File: config.mk
export PLATFORM = ihp-sg13g2
export DESIGN_NAME = pc_sequencer
export DESIGN_NICKNAME = d
export VERILOG_FILES = /design/src/rtl/pc_seq_pkg.sv /design/src/rtl/ret_stack.sv /design/src/rtl/pc_sequencer.sv
export SDC_FILE = /design/constraint.sdc
export NUM_CORES = 1
export LEC_CHECK = 0
export ABC_CLOCK_PERIOD_IN_PS = 2990
export BUFFER_PORTS_ARGS = -buffer_cell sg13g2_buf_2
export CORE_MARGIN = 22
export CORE_UTILIZATION = 35
export CTS_CLUSTER_SIZE = 4
export DETAILED_ROUTE_END_ITERATION = 6
export SETUP_SLACK_MARGIN = 0.05
export SLEW_MARGIN = 20
export SYNTH_ARGS = -nofsm -noshare
export SYNTH_HDL_FRONTEND = slang
export SYNTH_SLANG_ARGS = --single-unit
File: constraint.sdc
create_clock -name CLK -period 2.99 [get_ports CLK]
set_input_delay 0.299 -clock CLK [delete_from_list [all_inputs] [get_ports CLK]]
set_output_delay 0.299 -clock CLK [all_outputs]
set_load 0.02 [all_outputs]
File: src/rtl/pc_seq_pkg.sv
// pc_seq_pkg: shared definitions for the program-counter sequencer.
//   - FAULT_CODE values (FC_*)
//   - FSM state encoding (state_t)
//   - width helpers for the stack pointer and stack index
package pc_seq_pkg;

  localparam logic [1:0] FC_NONE = 2'b00;
  localparam logic [1:0] FC_OVF  = 2'b01;
  localparam logic [1:0] FC_UNF  = 2'b10;
  localparam logic [1:0] FC_ILL  = 2'b11;

  typedef enum logic {
    ST_RUN   = 1'b0,
    ST_FAULT = 1'b1
  } state_t;

  // Width needed to count 0..depth inclusive.
  function automatic int sp_width(input int depth);
    return $clog2(depth + 1);
  endfunction

  // Width needed to address depth entries (at least one bit).
  function automatic int idx_width(input int depth);
    return (depth > 1) ? $clog2(depth) : 1;
  endfunction

endpackage

File: src/rtl/ret_stack.sv
// ret_stack: LIFO of return addresses.
// Ports:
//   CLK, RST     clock, asynchronous active-high reset (clears count only)
//   push, pop    push din / pop top; a push while full or a pop while empty is ignored
//   din          address to push
//   top          entry at count-1 (don't-care while empty)
//   count        occupancy, 0..STACK_DEPTH
//   full, empty  occupancy flags
module ret_stack
  import pc_seq_pkg::*;
#(
  parameter int ADDR_W      = 8,
  parameter int STACK_DEPTH = 4
) (
  input  logic                              CLK,
  input  logic                              RST,
  input  logic                              push,
  input  logic                              pop,
  input  logic [ADDR_W-1:0]                 din,
  output logic [ADDR_W-1:0]                 top,
  output logic [sp_width(STACK_DEPTH)-1:0]  count,
  output logic                              full,
  output logic                              empty
);

  localparam int SP_W    = sp_width(STACK_DEPTH);
  localparam int IDX_W   = idx_width(STACK_DEPTH);
  // Rounded up to a power of two so the index width matches the array exactly.
  localparam int ENTRIES = 1 << IDX_W;

  logic [ADDR_W-1:0] mem [ENTRIES];
  logic [SP_W-1:0]   below;
  logic [IDX_W-1:0]  wr_idx;
  logic [IDX_W-1:0]  rd_idx;
  logic              do_push;
  logic              do_pop;

  assign full    = (count == SP_W'(STACK_DEPTH));
  assign empty   = (count == '0);
  assign below   = count - SP_W'(1);
  assign wr_idx  = count[IDX_W-1:0];
  assign rd_idx  = below[IDX_W-1:0];
  assign do_push = push & ~full;
  assign do_pop  = pop & ~empty;
  assign top     = mem[rd_idx];

  always_ff @(posedge CLK or posedge RST) begin
    if (RST) begin
      count <= '0;
    end else begin
      case ({do_push, do_pop})
        2'b10:   count <= count + SP_W'(1);
        2'b01:   count <= below;
        default: count <= count;
      endcase
    end
  end

  // Contents are not reset; a pop leaves the entry in place.
  always_ff @(posedge CLK) begin
    if (do_push) begin
      mem[wr_idx] <= din;
    end
  end

endmodule

File: src/rtl/pc_sequencer.sv
// pc_sequencer: instruction-address generator with conditional jump and
// CALL/RET through an internal return stack; sticky fault on overflow,
// underflow or more than one strobe.
// Ports:
//   CLK, RST                       clock, asynchronous active-high reset
//   EN                             advance enable (0 = stall, strobes ignored)
//   JMP_INST, CALL_INST, RET_INST  decoder strobes (at most one at a time)
//   COND                           [2:0] flag select, [3] required flag value
//   FLAGS                          registered core flags
//   TARGET                         jump/call target
//   ADDR                           registered instruction address
//   SP                             return-stack occupancy
//   FAULT, FAULT_CODE              sticky fault; FAULT is high exactly in ST_FAULT
module pc_sequencer
  import pc_seq_pkg::*;
#(
  parameter int                ADDR_W       = 8,
  parameter int                FLAG_W       = 8,
  parameter int                STACK_DEPTH  = 4,
  parameter logic [ADDR_W-1:0] RESET_VECTOR = '0
) (
  input  logic                              CLK,
  input  logic                              RST,
  input  logic                              EN,
  input  logic                              JMP_INST,
  input  logic                              CALL_INST,
  input  logic                              RET_INST,
  input  logic [3:0]                        COND,
  input  logic [FLAG_W-1:0]                 FLAGS,
  input  logic [ADDR_W-1:0]                 TARGET,
  output logic [ADDR_W-1:0]                 ADDR,
  output logic [sp_width(STACK_DEPTH)-1:0]  SP,
  output logic                              FAULT,
  output logic [1:0]                        FAULT_CODE
);

  state_t            state_q, state_d;
  logic [ADDR_W-1:0] addr_q, addr_d;
  logic [1:0]        code_q, code_d;
  logic [ADDR_W-1:0] addr_inc;
  logic [ADDR_W-1:0] stk_top;
  logic              stk_full, stk_empty;
  logic              push, pop;
  logic              flag_sel;
  logic              taken;
  logic              multi;

  // Wraps naturally at 2^ADDR_W; also the return address pushed by CALL.
  assign addr_inc = addr_q + ADDR_W'(1);

  // Select bits beyond FLAG_W read as 0.
  always_comb begin
    flag_sel = 1'b0;
    for (int i = 0; i < FLAG_W && i < 8; i++) begin
      if (COND[2:0] == 3'(i)) flag_sel = FLAGS[i];
    end
  end

  assign taken = (flag_sel == COND[3]);
  assign multi = (JMP_INST & CALL_INST) | (JMP_INST & RET_INST) | (CALL_INST & RET_INST);

  ret_stack #(
    .ADDR_W      (ADDR_W),
    .STACK_DEPTH (STACK_DEPTH)
  ) u_stack (
    .CLK   (CLK),
    .RST   (RST),
    .push  (push),
    .pop   (pop),
    .din   (addr_inc),
    .top   (stk_top),
    .count (SP),
    .full  (stk_full),
    .empty (stk_empty)
  );

  always_comb begin
    state_d = state_q;
    addr_d  = addr_q;
    code_d  = code_q;
    push    = 1'b0;
    pop     = 1'b0;
    case (state_q)
      ST_RUN: begin
        if (EN) begin
          if (multi) begin
            code_d  = FC_ILL;
            state_d = ST_FAULT;
          end else if (CALL_INST) begin
            if (stk_full) begin
              code_d  = FC_OVF;
              state_d = ST_FAULT;
            end else begin
              push   = 1'b1;
              addr_d = TARGET;
            end
          end else if (RET_INST) begin
            if (stk_empty) begin
              code_d  = FC_UNF;
              state_d = ST_FAULT;
            end else begin
              pop    = 1'b1;
              addr_d = stk_top;
            end
          end else if (JMP_INST && taken) begin
            addr_d = TARGET;
          end else begin
            addr_d = addr_inc;
          end
        end
      end
      // ST_FAULT: everything frozen until reset.
      default: ;
    endcase
  end

  always_ff @(posedge CLK or posedge RST) begin
    if (RST) begin
      state_q <= ST_RUN;
      addr_q  <= RESET_VECTOR;
      code_q  <= FC_NONE;
    end else begin
      state_q <= state_d;
      addr_q  <= addr_d;
      code_q  <= code_d;
    end
  end

  assign ADDR       = addr_q;
  assign FAULT      = (state_q == ST_FAULT);
  assign FAULT_CODE = code_q;

endmodule

==> metrics.csv, run 1 <==
metric;value;unit
min cycle time layout;1.61;ns
worst hold slack;0.258;ns
clock latency on the worst-skew pair;0.24;ns
Routed Antenna Nets;0;
cts repair resizes;0;
final net count;368;
total track usage;5.00;%
synthesis-to-finish area growth;14.5;%
Die H;159;um
Distinct cells, synth;34;
routed via count;2074;
CTS Sinks;46;
max-fanout violation count;0;
Worst path depth;7;
Final Skew;0.00788;ns
CP delay by family, top;buffers and inverters;
Metal4 WL;163;um
CP required;3.09;ns
max-slew violation count;0;
Netlist Area Pre-Place;4670;um2
# rows;30;
Ports;40;
relative slew slack;87.0;%
critical path's slowest cell;buf_1;
DR WL Metal3;3880;um
Setup CP Type;register to register;
Simple-Gate Fraction of Synth Area;14.7;%
Num CTS Buffers;9;
Fin Setup TNS;0;ns
most frequent cell on the critical path;buf_1;
Initial Util;35.7;%
Post-Syn Instances;257;
hold path depth;3;
power density cells;258;nW/um2
Fillers;823;
first-pass GRT wire length;14300;um
mux share of post-synthesis cell area;14.4;%
HP Class;input pin to register;
synthesis warning total;1;
reg2reg path depth;7;
slew of the pin with the lowest slew margin;0.325;ns
fraction of layout cells with a size suffix above 1;17.3;%
RSZ-0062 raised after global routing;false;
TritonCTS clock tree;done;
CP bufs+invs;5;
Yosys top cell area share;48.3;%
xor/xnor share of the synthesized area;2.49;%
status;finished, final reports clean;
hold-fix buffers at CTS;0;
clk root buf;buf_4;
vias in the first global route;2240;
DR vias/cell;6.06;
PortBufs;39;
Critical Path AT;1.71;ns
Total Wirelength;8980;um
DR pass1 iterations;4;
largest net degree at the start of global routing;9;
Seq/Total Area, Yosys;48.3;%
leading area contributor after synthesis;dfrbpq_1;
GPL Wtd Cong;0.500;
count leader, synth;dfrbpq_1;
wl on Metal2;4930;um
Primary FF master, synth;dfrbpq_1;
post-synthesis compound-gate area fraction;14.4;%
Max clock buf depth;2;
CP endpoint kind;register;
Core ar.;13100;um2
synthesized area per cell;18.2;um2
Die ar.;25400;um2
final worst-path cycle share;53.9;%
Max stage delay on crit path;0.26;ns
drt wl/cell;26.2;um
DRC;0;
final setup vio count;0;
Setup Buffers After CTS;0;
synthesized flop and latch total;46;
diode count;0;
die width;159;um
htree depth;3;
dominant cells by area after synthesis;dfrbpq_1 (48%), mux4_1 (7.3%), mux2_1 (6.6%), o21ai_1 (6.2%), a21oi_1 (4.9%);
Critical Path, Cell by Cell;buf_1 -> buf_1 -> buf_1 -> nand3_1 -> buf_1 -> buf_1 -> o21ai_1;
Hold Vio Cnt, Final;0;
GRT Residual Overflow;0;
Setup crit start kind;register;
1st-iter DRT viols;104;
clk slew on worst S/H paths;0.05;ns
VDD IR max;0.00230;V
initial antenna violation count;0;
fmax;621;MHz
DP HPWL;6930;um
crit-path max FO;8;
tap cells;0;
Pleak;0.505;uW
Post-synth top cells;dfrbpq_1 (46), o21ai_1 (32), a21oi_1 (25), nor2_1 (24), mux2_1 (17);
largest family of logic cells by synthesized area;simple AND/OR/NAND/NOR gates;
maxcap violations;0;
flip-flops by register name, summed over array words and instances, names as in the netlist:
name           flops
u_stack.count      3
u_stack.mem       32
FAULT_CODE         2
ADDR               8
FAULT              1
cell families after synthesis:
logic type                Yosys count
AOI/OAI and AO/OA                  70
xor gates and xnor gates            8
DFF                                46
and+or+nand+nor                    76
other                               1
muxes                              27
buffers and inverters              29
worst reg2reg max path: cells and delay by family (launching register included):
kind                   cells  stage delay (ns)
buffers and inverters      5             0.94
AND/OR/NAND/NOR            1             0.25
flip-flops                 1             0.19
AO/OA/AOI/OAI              1             0.11
layer usage:
layer / GRT usage (%) / part of all wire [%] / up-vias
Metal5: 0 / 0 / -
Metal3: 7.90 / 43 / 25
Metal2: 12.6 / 55 / 951
Metal1: - / - / 1098
Metal4: 0 / 1.8 / 0
where the power goes:
part | switching (uW) | internal [uW]
combinational | 128 | 120
sequential | 19.2 | 863
clock | 137 | 113
through the flow:
stage	worst slack [ns]	instances	util (%)	power [uW]	cell area, um2
floorplan	1.75	288	-	1070	4890
global placement	1.30	331	39.8	1140	5200
detailed placement	1.26	331	39.8	1140	5200
CTS	1.38	342	40.9	1390	5350
global route	1.20	342	40.9	1440	5350
finish	1.38	342	40.9	1380	5350
worst paths after layout:
path | from | to | slack (ns)
worst max-delay path | u_stack.count[0] | u_stack.mem[1][1] | 1.38
worst min-delay path | EN | FAULT | 0.26
worst max register to register | u_stack.count[0] | u_stack.mem[1][1] | 1.38
worst min register to register | u_stack.mem[1][5] | u_stack.mem[1][5] | 0.29
max in group asynchronous | RST | u_stack.count[0] | 2.26
min in group asynchronous | RST | ADDR[4] | 0.42
cells in the final DEF, fill, tap and decap left out, types with 11 or more instances in the layout:
cell,Yosys,layout
a21oi_1,25,25
buf_1,6,22
buf_2,8,39
dfrbpq_1,46,46
inv_1,11,13
mux2_1,17,17
nand2_1,11,11
nand3_1,12,12
nor2_1,24,24
o21ai_1,32,32
tiehi,1,32
final cells by class:
class | instances | area, um2 | share of cell area (%)
sequential | 46 | 2250 | 42.2
multi-input combinational | 181 | 2140 | 40.1
timing repair buffer | 61 | 513 | 9.61
tie | 32 | 232 | 4.34
clock buffer | 9 | 131 | 2.44
inverter | 11 | 59.9 | 1.12
clock inverter | 2 | 10.9 | 0.204
Power figures use the tool's default switching activity.
==> inputs of run 2 (changes only) <==
ABC_CLOCK_PERIOD_IN_PS = 1400   (was 2990)
clock period = 1.4 ns   (was 2.99 ns; I/O delays follow)
==> run 2 against run 1 <==
  * Via count up 4.7%
  * Clock skew shrank 0.0015 ns
  * Register-to-register slack worse by 1.3 ns
  * First-iteration DRC count is 13% higher
  * Sequential share of layout area shrank 1.1 points
  * Final cell count grew 4.1%
==> metrics.csv, run 2 (synthesis gave the netlist of run 1 again) <==
metric;value;unit;change
synthesis-to-finish area growth;17.7;%;
utilization after layout;42.1;%;+1.1 points
final worst-path cycle share;92.3;%;+38 points
pre-CTS setup slack;0.0802;ns;-1.18 ns
Num CTS Buffers;9;;unchanged
Routed Antenna Nets;0;;unchanged
DR pass1 iterations;4;;unchanged
die width;159;um;unchanged
Seq pwr share;63.0;%;-0.9 points
min cycle time layout;1.29;ns;-0.319 ns
tap cells;0;;unchanged
diode count;0;;unchanged
wl on Metal2;5040;um;+2.3%
VDD IR max;0.00572;V;+150%
final setup vio count;0;;unchanged
# rows;30;;unchanged
hold-fix buffers at CTS;0;;unchanged
most common cell after layout, fill and taps aside;dfrbpq_1;;
fmax;774;MHz;+25%
status;finished, final reports clean;;
crit-path max FO;8;;unchanged
Max clock buf depth;2;;unchanged
Die H;159;um;unchanged
Die ar.;25400;um2;unchanged
vias in the first global route;2165;;-3.3%
Core ar.;13100;um2;unchanged
most flop-heavy register;u_stack.mem;;
RSZ-0062 raised after global routing;false;;
Hold Vio Cnt, Final;0;;unchanged
Setup crit start kind;register;;
Ports;40;;unchanged
Setup CP Type;register to register;;
first-pass GRT wire length;14600;um;+1.5%
Int Power;2360;uW;+120%
PortBufs;39;;unchanged
CP endpoint kind;register;;
htree depth;3;;unchanged
GPL Wtd Cong;0.498;;-0.34%
maxcap violations;0;;unchanged
top layer in use;Metal5;;
clk slew on worst S/H paths;0.04;ns;about the same
Fin Setup TNS;0;ns;unchanged
Largest register FFs;32;;unchanged
1st-iter DRT viols;118;;+13%
max-slew violation count;0;;unchanged
initial antenna violation count;0;;unchanged
DP HPWL;7360;um;+6.1%
routed via count;2171;;+4.7%
CTS Sinks;46;;unchanged
Logic pwr share;19.3;%;+1.4 points
HP Class;input pin to register;;
power density cells;542;nW/um2;+110%
Pleak;0.494;uW;-2.1%
switching share of power;20.7;%;+0.097 points
Critical Path AT;1.40;ns;-0.31 ns
clk root buf;buf_4;;
Final Skew;0.00635;ns;-0.00153 ns
DRC;0;;unchanged
max-fanout violation count;0;;unchanged
clock latency on the worst-skew pair;0.23;ns;about the same
TritonCTS clock tree;done;;
Total Wirelength;9440;um;+5.2%
clock power share;17.7;%;-0.4 points
largest net degree at the start of global routing;9;;unchanged
total track usage;5.16;%;+0.16 points
GRT Residual Overflow;0;;unchanged
switching power total;615;uW;+120%
fraction of layout cells with a size suffix above 1;19.1;%;+1.8 points
final worst-path setup slack;0.108;ns;-1.27 ns
final net count;382;;+3.8%
CP required;1.50;ns;-1.59 ns
drt wl/cell;26.5;um;+1.1%
slew of the pin with the lowest slew margin;0.361;ns;+0.0366 ns
DR vias/cell;6.10;;+0.56%
commonest non-fill, non-tap cells in the layout;dfrbpq_1 (46), buf_2 (44), o21ai_1 (32), tiehi (32), buf_1 (28);;
Fillers;825;;+0.24%
DR WL Metal3;4080;um;+4.9%
Initial Util;35.7;%;unchanged
overall power;2980;uW;+120%
relative slew slack;85.6;%;-1.5 points
Metal4 WL;283;um;+74%
## run 2: through the flow
step	hold slack [ns]	instance area, um2	cells
after global routing	0.116	5490	356
after detailed placement	0.280	5330	344
after floorplan	0.247	4890	288
after CTS	0.0943	5480	355
final	0.105	5490	356
after global placement	0.274	5330	344
## run 2: metal layers
metal / track usage (%) / vias to the layer above
Metal1: - / 1127
Metal2: 12.7 / 978
Metal3: 8.28 / 64
Metal4: 0.231 / 2
Metal5: 0 / -
## run 2: repair_timing
action,CTS,global route
setup buffers,0,1
hold endpoints to repair,0,0
endpoints found under the setup margin,0,16
gates resized for setup,0,2
## run 2: path summary, 6_finish.rpt
check                                   from           endpoint  slack [ns]  cells after the start
setup / recovery            u_stack.count[2]            ADDR[6]        0.11                      6
hold / removal                            EN              FAULT        0.10                      3
setup reg to reg            u_stack.count[2]            ADDR[6]        0.11                      6
hold reg to reg            u_stack.mem[1][6]  u_stack.mem[1][6]        0.29                      2
max in group asynchronous                RST            ADDR[2]        0.81                      3
min in group asynchronous                RST            ADDR[4]        0.29                      2
## run 2: area by class of cell
class                   instances  area, um2  area share (%)
multi-input cells             181       2150            39.2
inverters                      11       59.9            1.09
repair buffers                 75        655            11.9
tie cells                      32        232            4.23
clock inverters                 2       10.9           0.198
clock buffers                   9        131            2.38
flip-flops and latches         46       2250            41.0
## run 2: power by group through the flow
stage	Clock, uW	Sequential, uW	Combinational, uW
after floorplan	0	1920	375
after global placement	0	1900	562
after detailed placement	0	1900	573
after CTS	539	1880	575
after global routing	581	1880	627
final	527	1880	574
## run 2: critical path: stages, from the launching register on
cell and delay [ns]:
dfrbpq_1 0.19, mux2_1 0.16, a221oi_1 0.23, and2_1 0.24, buf_2 0.17, o21ai_1 0.07
o21ai_1 0.10
